**config.mk**
```make
export PLATFORM = asap7
export DESIGN_NAME = axi_lite_read_responder
export DESIGN_NICKNAME = d
export VERILOG_FILES = /design/src/rtl/axi_lite_read_responder.sv
export SDC_FILE = /design/constraint.sdc
export NUM_CORES = 1
export LEC_CHECK = 0
export BUFFER_PORTS_ARGS = -buffer_cell BUFx3_ASAP7_75t_R
export CORE_AREA = 1.2 1.2 18.7 18.9
export CORNER = BC
export CTS_BUF_LIST = BUFx2_ASAP7_75t_R BUFx4_ASAP7_75t_R BUFx8_ASAP7_75t_R
export DETAILED_ROUTE_END_ITERATION = 8
export DIE_AREA = 0 0 19.9 20.1
export PLACE_DENSITY_LB_ADDON = 0.08
export SLEW_MARGIN = 10
export SYNTH_ARGS = -nofsm -noshare
export SYNTH_HDL_FRONTEND = slang
export SYNTH_SLANG_ARGS = --single-unit
```
**constraint.sdc**
```tcl
# times in ps, capacitances in fF
create_clock -name aclk -period 240 [get_ports aclk]
set_clock_uncertainty 20 [all_clocks]
set_input_delay 12 -clock aclk [delete_from_list [all_inputs] [get_ports aclk]]
set_output_delay 12 -clock aclk [all_outputs]
set_load 1 [all_outputs]
```
**src/rtl/axi_lite_read_responder.sv**
```systemverilog
// AXI4-Lite read responder for a bank of 32-bit registers: one outstanding R beat,
// decode/secure errors answered with SLVERR, per-register read strobe for clear-on-read owners.
module axi_lite_read_responder #(
   parameter int                  AXI_ARADDR_WIDTH = 8,
   parameter int                  AXI_DATA_WIDTH   = 32,
   parameter int                  NUM_REGS         = 16,
   parameter logic [NUM_REGS-1:0] SECURE_MASK      = '0
) (
   input  logic                        aclk,
   input  logic                        aresetn,
   input  logic                        arvalid,
   output logic                        arready,
   input  logic [AXI_ARADDR_WIDTH-1:0] araddr,
   input  logic [2:0]                  arprot,
   output logic                        rvalid,
   input  logic                        rready,
   output logic [AXI_DATA_WIDTH-1:0]   rdata,
   output logic [1:0]                  rresp,
   input  logic [NUM_REGS*32-1:0]      reg_rdata,
   output logic [NUM_REGS-1:0]         rd_pulse,
   output logic                        dbg_state
);

   localparam int                 IDX_W      = AXI_ARADDR_WIDTH - 2;
   localparam logic [IDX_W:0]     NUM_REGS_W = (IDX_W + 1)'(NUM_REGS);
   localparam logic [1:0]         RESP_OKAY  = 2'b00;
   localparam logic [1:0]         RESP_SLV   = 2'b10;

   typedef enum logic {
      IDLE = 1'b0,
      RESP = 1'b1
   } state_t;

   state_t                      state;
   state_t                      state_nxt;
   logic                        ar_hs;
   logic [IDX_W-1:0]            idx;
   logic                        idx_ok;
   logic                        sec_bit;
   logic                        resp_ok;
   logic [AXI_DATA_WIDTH-1:0]   word_sel;
   logic [NUM_REGS-1:0]         pulse_nxt;
   logic [AXI_DATA_WIDTH-1:0]   rdata_q;
   logic [1:0]                  rresp_q;
   logic [NUM_REGS-1:0]         rd_pulse_q;
   logic                        unused_addr_bits;

   // Valid/ready: a beat transfers on any rising edge where valid && ready are both high;
   // rvalid/rdata/rresp stay frozen until the R beat transfers, and a new AR is taken
   // only when the R slot is empty or being emptied in the same cycle.
   assign rvalid  = (state == RESP);
   assign arready = aresetn && (!rvalid || rready);
   assign ar_hs   = arvalid && arready;

   assign idx     = araddr[AXI_ARADDR_WIDTH-1:2];
   assign idx_ok  = ({1'b0, idx} < NUM_REGS_W);
   assign resp_ok = idx_ok && !(sec_bit && arprot[1]);

   assign unused_addr_bits = ^{araddr[1:0], arprot[2], arprot[0]};

   // Mux out the addressed word and its secure bit; out-of-range indices select nothing.
   always_comb begin
      word_sel  = '0;
      sec_bit   = 1'b0;
      pulse_nxt = '0;
      for (int i = 0; i < NUM_REGS; i++) begin
         if (idx == IDX_W'(i)) begin
            word_sel     = reg_rdata[32*i +: 32];
            sec_bit      = SECURE_MASK[i];
            pulse_nxt[i] = ar_hs && resp_ok;
         end
      end
   end

   always_comb begin
      state_nxt = state;
      case (state)
         IDLE:    if (ar_hs) state_nxt = RESP;
         RESP:    if (rready && !ar_hs) state_nxt = IDLE;
         default: state_nxt = IDLE;
      endcase
   end

   always_ff @(posedge aclk) begin
      if (!aresetn) begin
         state      <= IDLE;
         rdata_q    <= '0;
         rresp_q    <= RESP_OKAY;
         rd_pulse_q <= '0;
      end else begin
         state      <= state_nxt;
         rd_pulse_q <= pulse_nxt;
         if (ar_hs) begin
            rdata_q <= resp_ok ? word_sel : '0;
            rresp_q <= resp_ok ? RESP_OKAY : RESP_SLV;
         end
      end
   end

   assign rdata     = rdata_q;
   assign rresp     = rresp_q;
   assign rd_pulse  = rd_pulse_q;
   assign dbg_state = state;

endmodule

```
## Yosys cells after proc, flatten, opt, wreduce, memory -nomap -nowiden

Cells that the tools add are included.

| word-level totals | value |
|---|---|
| register bits | 51 |
| input port bits | 527 |
| word-level logic and storage cells | 81 |

| operators by class | value |
|---|---|
| magnitude comparators | 1 |
| equal/unequal tests | 15 |
| mux-type cells | 21 |
| bitwise logic cells | 1 |
| reduce and logical (&&, ||, !) cells | 24 |

Operators by type and width:

| operator | number |
|---|---|
| two-way mux 32 bit | 17 |
| equality test 6 x 4 -> 1 bit, second input constant | 8 |
| AND reduction 2 bit | 16 |
| equality test 6 x 3 -> 1 bit, second input constant | 4 |
| equality test 6 x 2 -> 1 bit, second input constant | 2 |
| equality test 6 x 1 -> 1 bit, second input constant | 1 |
| logical NOT 6 bit | 1 |
| less-than comparator 6 x 5 -> 1 bit, second input constant | 1 |
| logical AND 1 bit | 4 |
| logical NOT 1 bit | 2 |
| two-way mux 1 bit | 2 |
| two-way mux 2 bit | 1 |
| one-hot mux 1 bit (2 select lines) | 1 |
| logical OR 1 bit | 1 |
| NOT 1 bit | 1 |

## Logic depth before layout (Yosys ltp)

Gate-level depths: netlist of the first run.

| depth | value |
|---|---|
| depth in word-level cells | 18 |
| depth in mapped cells | 10 |
| gate-level depth less buffers | 7 |

## Worst setup path before layout of the first run

Ideal clock, no wire load.

| timing path | value |
|---|---|
| kind | input port to flip-flop |
| from | input port araddr[5] |
| to | register rdata_q[23], in the netlist rdata[23] |
| setup time | 15.0 ps |
| data arrival time | 198.5 ps |
| data required time | 205.0 ps |
| slack | 6.5 ps |
| cell stages on the path | 9 |
| path buffers | 2 |
| cell sequence | BUFx2 > OR4x1 > NOR2x1 > BUFx2 > AO32x1 > OA31x2 > OA21x2 > OA21x2 > OA22x2 |

| between the ends | value |
|---|---|
| cells in the longest elaborated chain, start to end | 18 |

RTL lines:

| what | RTL line | text |
|---|---|---|
| start, declared | 13 | `input logic [AXI_ARADDR_WIDTH-1:0] araddr,` |
| logical NOT 6 bit | 67 | `if (idx == IDX_W'(i)) begin` |
| two-way mux 32 bit (16 in a row) | 67 |  |
| two-way mux 32 bit * | 94 | `rdata_q <= resp_ok ? word_sel : '0;` |
| end signal, assigned | 94 |  |
| end, declared | 43 | `logic [AXI_DATA_WIDTH-1:0] rdata_q;` |

Every way passes the cells marked *; elsewhere a longest branch is shown, timed or not.
A chain may end at the register's enable or synchronous reset.

## Worst setup path after layout of the first run

| timing path | value |
|---|---|
| from | input port araddr[6] |
| to | register rdata_q[0], in the netlist rdata[0] |

The elaborated chain is that of the path after synthesis.

==> results.cfg, run 1 <==
[cts]
cts.sinks = 50
ctsRootBufferMaster = BUFx4
cts_htree_levels = 2
tritoncts = done
numCtsBuffers = 5
path_clk_slew_ps = 23
clk-insertion-delay-late_ps = 48
max-clock-path-buffers = 2

[global_routing]
grt_pass1_wl_um = 7520
grt_overflow = 0
globalRouteTotalUtil_pct = 15.4
grt_pass1_vias = 12900
grt_start_max_net_pins = 35

[detailed_routing]
drt_iter0_drc = 321
detailroute.wirelength.m4_um = 865
drt_pre_antenna_iters = 5
via_count = 13600
viasPerCell = 7.61
route.final.wire_length_um = 5360
postRouteAntennaNets = 0
route.layer.m2.wl_um = 1740
route.m3.wl_um = 2260
detail_route.drc_violations = 0
routedWlPerCell_um = 2.99

[synth]
synth-seq-cells = 50
seq_area_frac_synth_pct = 15.6
syn_area_um2 = 93.5
synth.avg_cell_area_um2 = 0.114
yosysUniqueCellTypes = 34
synth_nets = 1347
syn-instance-count = 820
synth-warning-count = 1

[worst_setup_path]
critical_path.cell_chain = BUFx2 -> BUFx3 -> OR2x2 -> BUFx2 -> BUFx3 -> OR5x1 -> NAND2x1 -> BUFx6f -> AO221x1 -> AO21x1 -> AO21x1 -> BUFx2 -> AND3x1 -> BUFx2
max_stage_delay_ps = 38
timing.critical_path.slowest_stage_cell = OR5x1
cp.arrival_ps = 260
maximum_fanout_along_the_worst_path = 6
cp.required_ps = 259
worst-setup-path-type = in -> reg
end_kind = flip-flop
startpoint_type = input port
path_common_cell = BUFx2

[sta]
max_transition_margin_pct = 72.7
post-route-min-period_ps = 241
final-hold-violation-count = 0
setup_total_negative_slack_ps = -0.688
final-setup-viol-count = 2
timing.fmax_mhz = 4160
slew_violations = 0
rsz0062_at_grt = no
postLayoutSetupSlackWorst_ps = -0.594
period_share_pct = 100
least_margin_pin_slew_ps = 87.5

[final_layout]
final_layout_size_suffix_gt1_share_pct = 72.4
antennaDiodeCount = 0
fin_cells = 1790
finish.utilization_pct = 55.8
flow.area_growth_from_synthesis_pct = 82.5
fin_nets = 2186
layout_commonest_cell = BUFx3
stdcell_area_um2 = 171
layout.filler_cells = 1773
layout_common_cells = BUFx3, BUFx2, OA21x2

[placement]
globalplace.congestion = 0.617
numPortBuffers = 573
post-place-cells = 1542
place_hpwl_um = 4360
placed_cell_area_um2 = 152

[run_status]
run_status = complete, but fails checks
violations = setup timing

[job]
max_cap_violations = 0

[hold_path]
worst_min_delay_path_class = in -> reg

[floorplan]
rows = 65
die_w_um = 19.9
design.die.area_um2 = 400
io-pin-count = 580
initial_core_util_pct = 30.6
core_region_area_um2 = 306
die_h_um = 20.1

[power]
p_leak_nw = 132
ir_drop_v = 0.00409
pwr_density_cell_nw_per_um2 = 7170
-- stage by stage --
| step | total power [W] | hold slack [ps] | worst slack, ps |
|---|---|---|---|
| after floorplan | 0.000583 | -2.41 | 6.48 |
| after global placement | 0.000932 | 10.9 | -10.6 |
| after detailed placement | 0.000933 | 11.3 | -10.6 |
| after CTS | 0.00122 | 0.0555 | 3.50 |
| after global routing | 0.00126 | 0.110 | 0.0111 |
| final | 0.00122 | 2.13 | -0.594 |
-- state kept, by name (all words and copies together), names as in the netlist --
| register | flops |
|---|---|
| rdata | 32 |
| rresp | 1 |
| rd_pulse | 16 |
| dbg_state | 1 |
-- final cells by class --
cell class / count / area (um^2) / share of cell area (%)
Tie cell: 1 / 0.0437 / 0.0256
Sequential cell: 50 / 14.6 / 8.54
Clock inverter: 2 / 0.394 / 0.231
Timing Repair Buffer: 928 / 79.5 / 46.6
Tap cell: 130 / 3.79 / 2.22
Inverter: 59 / 2.60 / 1.52
Multi-Input combinational cell: 614 / 69.1 / 40.5
Clock buffer: 6 / 0.685 / 0.401
-- cell usage after synthesis --
cell type	number	share of area (%)
AO31x2	5	1.2
AND3x1	26	2.4
AND4x2	1	0.12
INVx2	1	0.062
OA22x2	24	3.7
NAND2x2	1	0.16
AO21x1	107	10
BUFx4f	1	0.12
OR2x2	15	1.4
AND2x2	25	2.3
OR5x1	3	0.37
NOR2x1	6	0.56
OR3x1	46	4.3
TIELOx1	1	0.047
OA31x2	5	1.2
OAI21x1	5	0.62
BUFx2	89	6.9
AND4x1	2	0.22
AND5x1	5	0.62
BUFx6f	2	0.31
AOI221x1	5	1.1
OA222x2	6	1.1
OR4x1	7	0.76
NAND2x1	7	0.65
OA21x2	119	13
AO221x1	41	6.4
AO32x1	64	8.0
AOI21x1	15	1.9
DFFHQNx1	50	16
BUFx3	4	0.37
AOI22x1	10	1.6
AO222x2	34	6.4
INVx1	58	2.7
OA211x2	30	3.7
-- logic make-up (layout without fill, tap and decap cells) --
| family | Yosys count | in the layout | share of synthesized area [%] |
|---|---|---|---|
| compound gates | 470 | 470 | 59.9 |
| buf+inv | 155 | 995 | 10.5 |
| simple gates | 144 | 144 | 14.0 |
| flops | 50 | 50 | 15.6 |
| other cells | 1 | 1 | 0.0468 |
-- worst paths after layout --
check / start / endpoint / slack (ps) / cells past startpoint
max: araddr[6] / rdata[0] / -0.6 / 14
max reg2reg: dbg_state / rdata[26] / 7 / 9
min: reg_rdata[326] / rdata[6] / 2 / 5
min reg2reg: rresp[1] / rresp[1] / 40 / 3
-- report_power, final --
part	internal (W)	switching [W]	total [W]
Clock	0.0000757	0.000122	0.000198
Combinational	0.000456	0.000224	0.000680
Sequential	0.000340	0.00000616	0.000346
-- layer usage --
| layer | GRT usage (%) | vias up |
|---|---|---|
| M5 | 8.19 | 4 |
| M4 | 7.98 | 358 |
| M1 | - | 4980 |
| M6 | 0 | 2 |
| M2 | 31.7 | 6813 |
| M7 | 0 | - |
| M3 | 28.1 | 1461 |
-- critical path, delay by kind of cell --
| family | cells | cell delay, ps |
|---|---|---|
| AND/OR/NAND/NOR | 4 | 101 |
| buffers and inverters | 7 | 100 |
| AO/OA/AOI/OAI | 3 | 42 |
-- timing repair --
item	in CTS	in global routing
setup endpoints to repair	0	9
setup buffers	0	1
hold buffers	240	0
endpoints found under the hold margin	41	0
resized for setup	0	4
No activity file was read; power rests on OpenSTA's default activity.
==> run 2, diff against run 1 <==
--- a/config.mk
+++ b/config.mk
@@ -6,11 +6,11 @@
 export NUM_CORES = 1
 export LEC_CHECK = 0
 export BUFFER_PORTS_ARGS = -buffer_cell BUFx3_ASAP7_75t_R
-export CORE_AREA = 1.2 1.2 18.7 18.9
+export CORE_AREA = 1.2 1.2 18.8 19
 export CORNER = BC
 export CTS_BUF_LIST = BUFx2_ASAP7_75t_R BUFx4_ASAP7_75t_R BUFx8_ASAP7_75t_R
 export DETAILED_ROUTE_END_ITERATION = 8
-export DIE_AREA = 0 0 19.9 20.1
+export DIE_AREA = 0 0 20 20.2
 export PLACE_DENSITY_LB_ADDON = 0.08
 export SLEW_MARGIN = 10
 export SYNTH_ARGS = -nofsm -noshare
==> run 2 against run 1 <==
Net effect:
- the flow now finishes without violations
- wire length grew 1.8%
- register-to-register slack hardly changed
- cell area about the same
==> results.cfg, run 2 (synthesized netlist as in run 1, its figures left out) <==
[run_status]
run_status = complete, no violations

[placement]
post-place-cells = 1538
placed_cell_area_um2 = 152
numPortBuffers = 573
globalplace.congestion = 0.643
place_hpwl_um = 4510

[cts]
max-clock-path-buffers = 2
cts.sinks = 50
numCtsBuffers = 5
cts_htree_levels = 2
tritoncts = done
ctsRootBufferMaster = BUFx4
path_clk_slew_ps = 24
postCtsSetupRepairBufs = 0
clk-insertion-delay-late_ps = 47

[worst_setup_path]
cpLargestDelayFamily = buffers and inverters
crit_buf_inv = 7
timing.critical_path.slowest_stage_cell = AND5x1
critical_path.cell_chain = BUFx2 -> BUFx3 -> NOR2x1 -> BUFx3 -> AND5x1 -> BUFx6f -> BUFx6f -> AO21x1 -> OR3x1 -> AO21x1 -> AO21x1 -> BUFx2 -> AND3x1 -> BUFx2
cp.required_ps = 259
end_kind = flip-flop
worst-setup-path-type = in -> reg
cp.arrival_ps = 258
maximum_fanout_along_the_worst_path = 13
startpoint_type = input port
max_stage_delay_ps = 38

[detailed_routing]
drt_iter0_drc = 345
via_count = 13700
route.final.wire_length_um = 5460
viasPerCell = 7.69
detail_route.drc_violations = 0
drt_pre_antenna_iters = 6
routedWlPerCell_um = 3.05
postRouteAntennaNets = 0

[final_layout]
largest_register_ff_count = 32
final_layout_size_suffix_gt1_share_pct = 72.5
multi_input_comb_area_um2 = 69.2
layout.filler_cells = 1810
antennaDiodeCount = 0
fin_cells = 1786
layout_commonest_cell = BUFx3
layout_common_cells = BUFx3, BUFx2, OA21x2
fin_nets = 2182
flow.area_growth_from_synthesis_pct = 82.4
sequential_cell_area_um2 = 14.6
stdcell_area_um2 = 171
finish.utilization_pct = 55.4

[sta]
final-setup-viol-count = 0
timing.fmax_mhz = 4180
max_transition_margin_pct = 71.3
final-hold-violation-count = 0
slew_violations = 0
least_margin_pin_slew_ps = 91.9
worst_hold_slack_ps = 1.26
post-route-min-period_ps = 239
period_share_pct = 99.7
rsz0062_at_grt = no

[floorplan]
design.die.area_um2 = 404
io-pin-count = 580
rows = 65
initial_core_util_pct = 30.4
die_h_um = 20.2
core_region_area_um2 = 308
die_w_um = 20

[global_routing]
grt_pass1_wl_um = 7640
globalRouteTotalUtil_pct = 15.4
grt_start_max_net_pins = 35
grt_overflow = 0
grt_pass1_vias = 13000

[power]
pwr_density_cell_nw_per_um2 = 7160
ir_drop_v = 0.00387
p_leak_nw = 132

[hold_path]
worst_min_delay_path_class = in -> reg

[job]
max_cap_violations = 0
## run 2: worst paths after layout
check | from | end | slack, ps | cells after the start
min reg2reg | rresp[1] | rresp[1] | 39 | 3
min | reg_rdata[309] | rdata[21] | 1 | 6
max reg2reg | dbg_state | rdata[24] | 7 | 8
max | araddr[6] | rdata[0] | 0.8 | 14
## run 2: metrics by stage
| stage | setup TNS [ps] | total power [W] | worst slack (ps) |
|---|---|---|---|
| 3_3_place_gp | -215 | 0.000934 | -15.6 |
| 4_1_cts | 0 | 0.00122 | 2.83 |
| 6_report | 0 | 0.00122 | 0.796 |
| 5_1_grt | 0 | 0.00125 | 1.01 |
| 3_5_place_dp | -266 | 0.000935 | -16.6 |
| 2_1_floorplan | 0 | 0.000583 | 6.48 |
## run 2: worst min-delay path, stage by stage
cell and delay [ps]:
BUFx3 10, AOI221x1 9, AOI21x1 8, OA22x2 16, OA21x2 16, BUFx2 12
## run 2: metal layers
layer	global-route usage, %	up-vias	routed length (um)	part of all wire (%)
M7	0	-	0	0
M6	0	6	0	0
M5	8.38	6	523	9.6
M4	8.82	355	900	16
M3	28.0	1450	2250	41
M2	31.0	6938	1780	33
M1	-	4972	-	-
## run 2: what timing repair did
item,CTS,global route
hold endpoints to repair,45,0
endpoints found under the setup margin,0,12
hold buffers,240,0
resized for setup,0,3
## run 2: area by class of cell
| type | count | area share, % |
|---|---|---|
| timing repair buffer | 924 | 46.6 |
| clock inverter | 2 | 0.120 |
| inverter | 59 | 1.52 |
| multi-input combinational | 614 | 40.6 |
| tap | 130 | 2.22 |
| sequential | 50 | 8.54 |
| clock buffer | 6 | 0.402 |
| tie | 1 | 0.0256 |
## run 2: power by group
part / internal (W) / switching, W
combinational: 0.000451 / 0.000226
sequential: 0.000340 / 0.00000629
clock: 0.0000761 / 0.000122
